===== config.mk =====
export PLATFORM = asap7
export DESIGN_NAME = uart_tx_arbiter
export DESIGN_NICKNAME = d
export VERILOG_FILES = /design/src/rtl/uart_pkg.sv /design/src/rtl/rr_pick.sv /design/src/rtl/uart_tx_arbiter.sv
export SDC_FILE = /design/constraint.sdc
export NUM_CORES = 1
export LEC_CHECK = 0
export ABC_CLOCK_PERIOD_IN_PS = 445
export BUFFER_PORTS_ARGS = -buffer_cell BUFx3_ASAP7_75t_R
export CAP_MARGIN = 20
export CORE_MARGIN = 1.5
export CORE_UTILIZATION = 55
export CORNER = BC
export CTS_CLUSTER_SIZE = 8
export DETAILED_ROUTE_END_ITERATION = 10
export PLACE_DENSITY = 0.9
export SLEW_MARGIN = 20
export SYNTH_ARGS = -nofsm -noshare
export SYNTH_HDL_FRONTEND = slang
export SYNTH_HIERARCHICAL = 1
export SYNTH_MINIMUM_KEEP_SIZE = 0
export SYNTH_SLANG_ARGS = --single-unit

===== constraint.sdc =====
# times in ps, capacitances in fF
create_clock -name clk -period 445 [get_ports clk]
set_input_delay 66.75 -clock clk [delete_from_list [all_inputs] [get_ports clk]]
set_output_delay 66.75 -clock clk [all_outputs]
set_load 0.5 [all_outputs]

===== src/rtl/uart_pkg.sv =====
// Shared definitions for the UART transmit path: arbiter FSM states and
// the serializer timing constants the rest of the UART slice is built on.
package uart_pkg;

  localparam int unsigned CLK_FREQ   = 50_000_000;
  localparam int unsigned BAUD_RATE  = 9600;
  localparam int unsigned BAUD_COUNT = CLK_FREQ / BAUD_RATE;

  typedef enum logic [1:0] {
    IDLE   = 2'd0,
    LOCKED = 2'd1,
    START  = 2'd2,
    DRAIN  = 2'd3
  } arb_state_e;

endpackage


===== src/rtl/rr_pick.sv =====
// Round-robin priority pick: returns the first set request at or above ptr,
// wrapping past NUM_REQ-1 back to 0. Purely combinational.
module rr_pick #(
  parameter int unsigned NUM_REQ = 4,
  parameter int unsigned IDX_W   = $clog2(NUM_REQ)
) (
  input  logic [NUM_REQ-1:0] req,
  input  logic [IDX_W-1:0]   ptr,
  output logic [IDX_W-1:0]   idx,
  output logic               found
);

  int unsigned cand;

  // Scan NUM_REQ candidates starting at ptr; first hit wins.
  always_comb begin
    idx   = '0;
    found = 1'b0;
    cand  = 0;
    for (int unsigned k = 0; k < NUM_REQ; k++) begin
      cand = 32'(ptr) + k;
      if (cand >= NUM_REQ) begin
        cand = cand - NUM_REQ;
      end
      if (!found && req[cand[IDX_W-1:0]]) begin
        found = 1'b1;
        idx   = cand[IDX_W-1:0];
      end
    end
  end

endmodule


===== src/rtl/uart_tx_arbiter.sv =====
// Shares one external UART serializer among NUM_REQ requesters. A requester
// is locked in for its whole message (until a byte flagged last, or until it
// stays silent for LOCK_TIMEOUT cycles), so message bytes never interleave.
module uart_tx_arbiter
  import uart_pkg::*;
#(
  parameter int unsigned NUM_REQ      = 4,
  parameter int unsigned LOCK_TIMEOUT = 52080
) (
  input  logic                       clk,
  input  logic                       reset_n,
  input  logic [NUM_REQ-1:0]         req_valid,
  input  logic [8*NUM_REQ-1:0]       req_data,
  input  logic [NUM_REQ-1:0]         req_last,
  output logic [NUM_REQ-1:0]         req_ready,
  output logic [7:0]                 tx_data,
  output logic                       tx_start,
  input  logic                       tx_busy,
  output logic [$clog2(NUM_REQ)-1:0] grant_id,
  output logic                       grant_active
);

  localparam int unsigned IDX_W = $clog2(NUM_REQ);
  localparam int unsigned CNT_W = $clog2(LOCK_TIMEOUT + 1);

  arb_state_e       state_q, state_d;
  logic [IDX_W-1:0] rr_ptr_q, rr_ptr_d;
  logic [IDX_W-1:0] grant_id_q, grant_id_d;
  logic             grant_active_q, grant_active_d;
  logic [7:0]       tx_data_q, tx_data_d;
  logic             last_q, last_d;
  logic             blank_q, blank_d;
  logic [CNT_W-1:0] to_cnt_q, to_cnt_d;

  logic [IDX_W-1:0] pick_idx;
  logic             pick_found;
  logic             sel_valid;
  logic             sel_last;
  logic [7:0]       sel_data;
  logic             accept;
  logic [IDX_W-1:0] next_ptr;

  rr_pick #(
    .NUM_REQ (NUM_REQ),
    .IDX_W   (IDX_W)
  ) u_pick (
    .req   (req_valid),
    .ptr   (rr_ptr_q),
    .idx   (pick_idx),
    .found (pick_found)
  );

  // Route the current owner's valid/last/data lanes.
  always_comb begin
    sel_valid = 1'b0;
    sel_last  = 1'b0;
    sel_data  = '0;
    for (int unsigned i = 0; i < NUM_REQ; i++) begin
      if (grant_id_q == IDX_W'(i)) begin
        sel_valid = req_valid[i];
        sel_last  = req_last[i];
        sel_data  = req_data[8*i +: 8];
      end
    end
  end

  // Owner's successor for the round-robin pointer, wrapping at NUM_REQ-1.
  always_comb begin
    if (grant_id_q == IDX_W'(NUM_REQ - 1)) begin
      next_ptr = '0;
    end else begin
      next_ptr = grant_id_q + IDX_W'(1);
    end
  end

  // A byte is taken only when the serializer is free, so one byte at most is in flight.
  always_comb begin
    accept = (state_q == LOCKED) && sel_valid && !tx_busy;
  end

  // Next-state and pulse outputs for the grant/launch/drain sequence.
  always_comb begin
    state_d        = state_q;
    rr_ptr_d       = rr_ptr_q;
    grant_id_d     = grant_id_q;
    grant_active_d = grant_active_q;
    tx_data_d      = tx_data_q;
    last_d         = last_q;
    blank_d        = 1'b0;
    to_cnt_d       = '0;
    req_ready      = '0;
    tx_start       = 1'b0;

    unique case (state_q)
      IDLE: begin
        if (pick_found) begin
          grant_id_d     = pick_idx;
          grant_active_d = 1'b1;
          state_d        = LOCKED;
        end
      end

      LOCKED: begin
        if (accept) begin
          req_ready[grant_id_q] = 1'b1;
          tx_data_d             = sel_data;
          last_d                = sel_last;
          state_d               = START;
        end else if (!sel_valid) begin
          if (to_cnt_q == CNT_W'(LOCK_TIMEOUT - 1)) begin
            grant_active_d = 1'b0;
            rr_ptr_d       = next_ptr;
            state_d        = IDLE;
          end else begin
            to_cnt_d = to_cnt_q + CNT_W'(1);
          end
        end else begin
          // Owner is presenting a byte but the serializer is still busy:
          // the silence counter neither advances nor restarts.
          to_cnt_d = to_cnt_q;
        end
      end

      START: begin
        tx_start = 1'b1;
        blank_d  = 1'b1;
        state_d  = DRAIN;
      end

      DRAIN: begin
        // tx_busy only rises the cycle after tx_start, so the first DRAIN
        // cycle must not read its low level as "serializer done".
        if (!blank_q && !tx_busy) begin
          if (last_q) begin
            grant_active_d = 1'b0;
            rr_ptr_d       = next_ptr;
            state_d        = IDLE;
          end else begin
            state_d = LOCKED;
          end
        end
      end

      default: begin
        state_d = IDLE;
      end
    endcase
  end

  // State and datapath registers; reset abandons any byte in flight.
  always_ff @(posedge clk or negedge reset_n) begin
    if (!reset_n) begin
      state_q        <= IDLE;
      rr_ptr_q       <= '0;
      grant_id_q     <= '0;
      grant_active_q <= 1'b0;
      tx_data_q      <= 8'h00;
      last_q         <= 1'b0;
      blank_q        <= 1'b0;
      to_cnt_q       <= '0;
    end else begin
      state_q        <= state_d;
      rr_ptr_q       <= rr_ptr_d;
      grant_id_q     <= grant_id_d;
      grant_active_q <= grant_active_d;
      tx_data_q      <= tx_data_d;
      last_q         <= last_d;
      blank_q        <= blank_d;
      to_cnt_q       <= to_cnt_d;
    end
  end

  assign tx_data      = tx_data_q;
  assign grant_id     = grant_id_q;
  assign grant_active = grant_active_q;

endmodule

==> results.toml, run 1 <==
[cells_and_area]
final_cell_mix = "BUFx3 (60), INVx1 (47), DFFASRHQNx1 (33), TIEHIx1 (33), OA211x2 (31)"
layout_commonest_cell = "BUFx3"
regArea_um2 = 12.5
num-nets-final = 389
fillCellCount = 321
syn2layout_area_growth_pct = 21.9
layout.cells.non_filler = 403
layout-drive-gt1-share = 0.337
final_area_um2 = 41.0
n_antenna_cell = 0
multi_input_area_um2 = 17.4

[setup_path]
crit_family = "simple AND/OR/NAND/NOR gates"
crit_top_cell = "AND3x1"
crit_fanout = 18
slowest_delay_ps = 81
required_ps = 378
cp-start-kind = "register"
end_kind = "output port"
crit_slowest_cell = "DFFASRHQNx1"
crit_chain = "INVx1 > AND3x1 > OR3x1 > NOR2x1 > AND3x1 > BUFx3"
path_class = "register to output port"
arrival_ps = 327
path_buf_inv = 2

[synth]
synthAdderAreaFrac = 0
yosys.area_share.simple = 0.249
yosysSeqAreaShare = 0.372
syn_avg_cell_area_um2 = 0.127
synth_comb_area_leader = "compound AO/OA/AOI/OAI gates"
synth-xor-area-share = 0.00477
ys_warn_count = 33
yosysUniqueCellTypes = 31
syn_inst = 264
synth_seq_cells = 33
synth_area_um2 = 33.7
synth-compound-area-share = 0.263

[clock_network]
cts_tree = "built"
cts_setup_buffers = 0
root_buffer = "BUFx2"
clk_pin_slew_ps = 23
clk_latency_ps = 38
holdBufCountCts = 0
cts_resized = 0
clk_path_buf_depth = 2
cts_buffers = 5
clock-sinks = 33
h-tree-depth = 2

[route]
wl_um = 685
ant_nets = 0
dr_total_vias = 2686
drc_errors = 0
drt_iter0_markers = 71
wl_per_cell_um = 1.70
first_pass_iters = 3
vias_per_cell = 6.67

[grt]
grt_usage = 0.0746
grt-ovfl-total = 0
grt_pass1_wl_um = 1120
grt_max_degree = 40
grt_pass1_vias = 2515

[power_and_ir_drop]
power.total_mw = 0.576
p_leak_nw = 20.7
ir_drop_v = 0.00350
cellPowerDensity_mw_per_mm2 = 14000

[timing]
fin_setup_tns_ps = 0
worst_pin_slew_ps = 97.5
hold_viol_final = 0
rsz0062_at_grt = "false"
slew_headroom = 0.695
final-setup-viol-count = 0
slew_violations = 0
max_freq_ghz = 2.54
skew_ps = 3.19
min_period_over_period = 0.885
min_period_ps = 394

[worst_hold_path]
holdCritPathClass = "input port to asynchronous set/reset pin"

[die]
die_w_um = 10.8
dieHeight_um = 10.8
dieArea_um2 = 117
row_count = 28
start_util = 0.572
core_um2 = 58.8
io-pin-count = 59

[place]
port_buffers = 58
dp.cells = 395
gp_congestion = 0.540
dpl_cell_area_um2 = 40.3
hpwl_um = 539

[job]
maxCapViolations = 0

[run_status]
status = "complete, no violations"
## final timing paths
path,cells past startpoint,end,slack (ps),start
max,6,req_ready[0],51,grant_id[1]
min,1,tx_data[1],32,reset_n
max reg2reg,6,to_cnt_q[7],156,grant_id[1]
min reg2reg,1,tx_data[2],39,tx_data[2]
max in group asynchronous,1,to_cnt_q[10],392,reset_n
min in group clk,1,tx_data[2],39,tx_data[2]
## synth_stat cells (all sizes together)
library cell | count | area (um2)
AND3 | 11 | 0.962
AOI21 | 4 | 0.467
OR3 | 22 | 1.92
BUF | 17 | 1.60
DFFASRHQN | 33 | 12.5
NOR3 | 3 | 0.481
AO31 | 2 | 0.467
OA21 | 2 | 0.204
AO21 | 9 | 0.802
OR2 | 8 | 0.758
AND2 | 2 | 0.175
INV | 48 | 2.11
TIEHI | 1 | 0.0437
OAI21 | 24 | 2.80
AO211 | 1 | 0.233
OR5 | 2 | 0.233
OA211 | 31 | 3.62
OR4 | 10 | 1.02
AND4 | 2 | 0.204
XNOR2 | 1 | 0.160
NAND2 | 21 | 1.84
NOR2 | 7 | 0.612
AOI22 | 1 | 0.146
AO32 | 1 | 0.117
NAND3 | 1 | 0.160
## registers in the layout, summed over array words and instances, names as in the netlist
| register | flops |
|---|---|
| last_q | 1 |
| tx_data | 8 |
| blank_q | 1 |
| state_q | 2 |
| rr_ptr_q | 2 |
| to_cnt_q | 16 |
| grant_id | 2 |
| grant_active | 1 |
## worst register-to-register path, delay by kind of cell (launching register included)
kind / cells / stage delay [ps]
AO/OA/AOI/OAI: 2 / 39
buffers and inverters: 2 / 87
flip-flops: 1 / 81
AND/OR/NAND/NOR: 2 / 71
## final cells by class
cell class | instances | area share
multi-input combinational | 165 | 0.424
sequential | 33 | 0.305
timing repair buffer | 60 | 0.128
inverter | 48 | 0.0515
tap | 56 | 0.0398
tie | 33 | 0.0352
clock buffer | 7 | 0.0149
clock inverter | 1 | 0.00178
## layer usage
layer / global-route usage / vias to the layer above / wire [um]
M1: - / 1035 / -
M7: 0 / - / 0
M6: 0 / 0 / 0
M2: 0.148 / 1450 / 223
M4: 0.0386 / 38 / 76
M3: 0.149 / 163 / 348
M5: 0.0282 / 0 / 36
## logic make-up (layout without fill, tap and decap cells)
family,Yosys count,count (layout)
flip-flops,33,33
AO/OA/AOI/OAI,75,75
XOR/XNOR,1,1
other,1,33
buffers and inverters,65,116
AND/OR/NAND/NOR,89,89
## metrics by stage
step,worst slack [ps],util,hold WS (ps)
final,51.2,0.698,31.7
after global routing,40.0,0.698,29.8
after CTS,55.3,0.698,34.0
after detailed placement,99.9,0.686,38.1
after global placement,104,0.686,38.1
after floorplan,208,-,36.7
## power by group
group / switching [mW] / internal (mW)
combinational: 0.170 / 0.162
clock: 0.0393 / 0.0293
sequential: 0.0396 / 0.135
total: 0.249 / 0.327
Power figures use the tool's default switching activity.
==> run 2, diff against run 1 <==
- ABC_AREA: unset -> 1
- PLACE_DENSITY: 0.9 -> 0.88
==> results.toml, run 2 <==
[run_status]
status = "complete, no violations"

[synth]
synth_seq_cells = 33
async_flop_share = 1.00
yosysSeqAreaShare = 0.297
ys_warn_count = 33
yosys-top-cells-count = "NOR2x1 (56), NAND2x1 (49), INVx1 (47)"
yosysTopAreaCellShare = 0.297
yosysUniqueCellTypes = 29
yosys.cell_count.top_type = "NOR2x1"
synthFlopType = "DFFASRHQNx1"
syn_inst = 331
yosys.area.top_type = "DFFASRHQNx1"
syn_avg_cell_area_um2 = 0.127
synth_area_um2 = 42.1
synth.top_cells.by_area = "DFFASRHQNx1 (30%), NOR2x1 (12%), NAND2x1 (10%)"

[timing]
skew_ps = 3.51
slew_headroom = 0.580
final-setup-viol-count = 0
hold_viol_final = 0
max_freq_ghz = 2.74
min_period_over_period = 0.820
slew_violations = 0
rsz0062_at_grt = "false"
fin_setup_tns_ps = 0
min_period_ps = 365
worst_pin_slew_ps = 135

[setup_path]
required_ps = 378
path_class = "register to output port"
r2r_slack_ps = 151
crit_fanout = 28
end_kind = "output port"
arrival_ps = 298
cp-start-kind = "register"
r2r_start = "grant_id[0]"
endpoint = "req_ready[1]"
crit_start = "grant_id[0]"
rr_worst_depth = 5
r2r-end = "to_cnt_q[6]"

[clock_network]
cts_tree = "built"
clock-sinks = 33
h-tree-depth = 2
cts_setup_buffers = 0
clk_latency_ps = 38
cts_resized = 0
holdBufCountCts = 0
cts_buffers = 5
clk_path_buf_depth = 2
clk_pin_slew_ps = 23
root_buffer = "BUFx2"

[die]
dieArea_um2 = 138
core_um2 = 72.8
io-pin-count = 59
row_count = 31
start_util = 0.579
dieHeight_um = 11.7
die_w_um = 11.7

[grt]
grt_usage = 0.0744
grt_max_degree = 34
grt_pass1_vias = 2861
grt-ovfl-total = 0
grt_pass1_wl_um = 1360

[route]
drc_errors = 0
ant_nets = 0
drt_iter0_markers = 76
wl_per_cell_um = 1.69
first_pass_iters = 3
dr_total_vias = 3034
vias_per_cell = 6.27
wl_um = 818

[cells_and_area]
final_area_um2 = 50.4
largest_reg_flops = 16
syn2layout_area_growth_pct = 19.7
final_cell_mix = "BUFx3 (58), NOR2x1 (56), NAND2x1 (49), INVx1 (47)"
layout_commonest_cell = "BUFx3"
fin_util = 0.693
n_antenna_cell = 0
layout-drive-gt1-share = 0.242
top_register = "to_cnt_q"
num-nets-final = 464

[place]
dpl_cell_area_um2 = 49.5
hpwl_um = 666
gp_congestion = 0.498
port_buffers = 58

[worst_hold_path]
holdCritPathClass = "input port to asynchronous set/reset pin"

[power_and_ir_drop]
ir_drop_v = 0.00470
clkPwrFrac = 0.111
p_leak_nw = 25.5
cellPowerDensity_mw_per_mm2 = 15900
p_int_mw = 0.384
switching_share = 0.520
seqPwrFrac = 0.204
p_comb_frac = 0.685
p_switching_mw = 0.416

[job]
maxCapViolations = 0
==> run 2: changes by cell type after synthesis, sizes merged, moves of 7 or more <==
cell / previous run / this run
OR3: 22 / 0
AND3: 11 / 4
OR2: 8 / 0
OR4: 10 / 1
AO22: 0 / 8
BUF: 17 / 7
OAI22: 0 / 10
NAND2: 21 / 54
AOI21: 4 / 21
OA211: 31 / 0
NOR2: 7 / 65
NAND3: 1 / 17
==> run 2: metal layers <==
| metal | GRT usage | vias to the layer above | wire (um) |
|---|---|---|---|
| M1 | - | 1206 | - |
| M2 | 0.183 | 1622 | 327 |
| M3 | 0.139 | 185 | 371 |
| M4 | 0.0192 | 21 | 94 |
| M5 | 0.0225 | 0 | 24 |
| M6 | 0 | 0 | 0 |
| M7 | 0 | - | 0 |
==> run 2: worst max-delay path: stages, from the launching register on <==
cell and delay [ps]:
DFFASRHQNx1 86, NOR2x2 33, AOI21x1 28, NAND3x2 68, NOR2x1 18, BUFx3 17
==> run 2: final cells by class <==
type	instances	area, um2
Clock buffer	8	0.948
Tie cell	33	1.44
Inverter	51	2.36
Timing Repair Buffer	58	5.07
Sequential cell	33	12.5
Multi-Input combinational cell	239	26.3
Fill cell	355	22.4
Tap cell	62	1.81
==> run 2: how the worst min path moves through the flow <==
stage / endpoint / slack [ps] / cells after the start
2_1_floorplan: grant_active / 43 / 3
3_3_place_gp: grant_active / 45 / 3
3_5_place_dp: grant_active / 46 / 3
4_1_cts: tx_data[7] / 34 / 1
5_1_grt: tx_data[7] / 32 / 1
6_report: tx_data[7] / 33 / 1
==> run 2: kinds of logic after synthesis <==
kind of cell	Yosys count	share of synthesized area
and+or+nand+nor	150	0.372
xor gates and xnor gates	5	0.0194
other	1	0.00104
buffers and inverters	58	0.0783
AOI/OAI and AO/OA	84	0.232
DFF	33	0.297
==> run 2: through the flow <==
step	hold WS [ps]	setup WS [ps]	std cells	total power, mW
after floorplan	43.3	189	363	0.646
after global placement	45.2	134	476	0.707
after detailed placement	45.7	129	476	0.715
after CTS	33.8	83.5	484	0.804
after global routing	31.7	71.5	484	0.832
final	33.2	80.0	484	0.800
==> run 2: power by group through the flow <==
| stage | registers, mW | clock network, mW | logic (mW) |
|---|---|---|---|
| detailed placement | 0.166 | 0 | 0.549 |
| finish | 0.163 | 0.0884 | 0.548 |
| global route | 0.165 | 0.0923 | 0.575 |
| CTS | 0.163 | 0.0895 | 0.551 |
| global placement | 0.165 | 0 | 0.542 |
| floorplan | 0.152 | 0 | 0.494 |
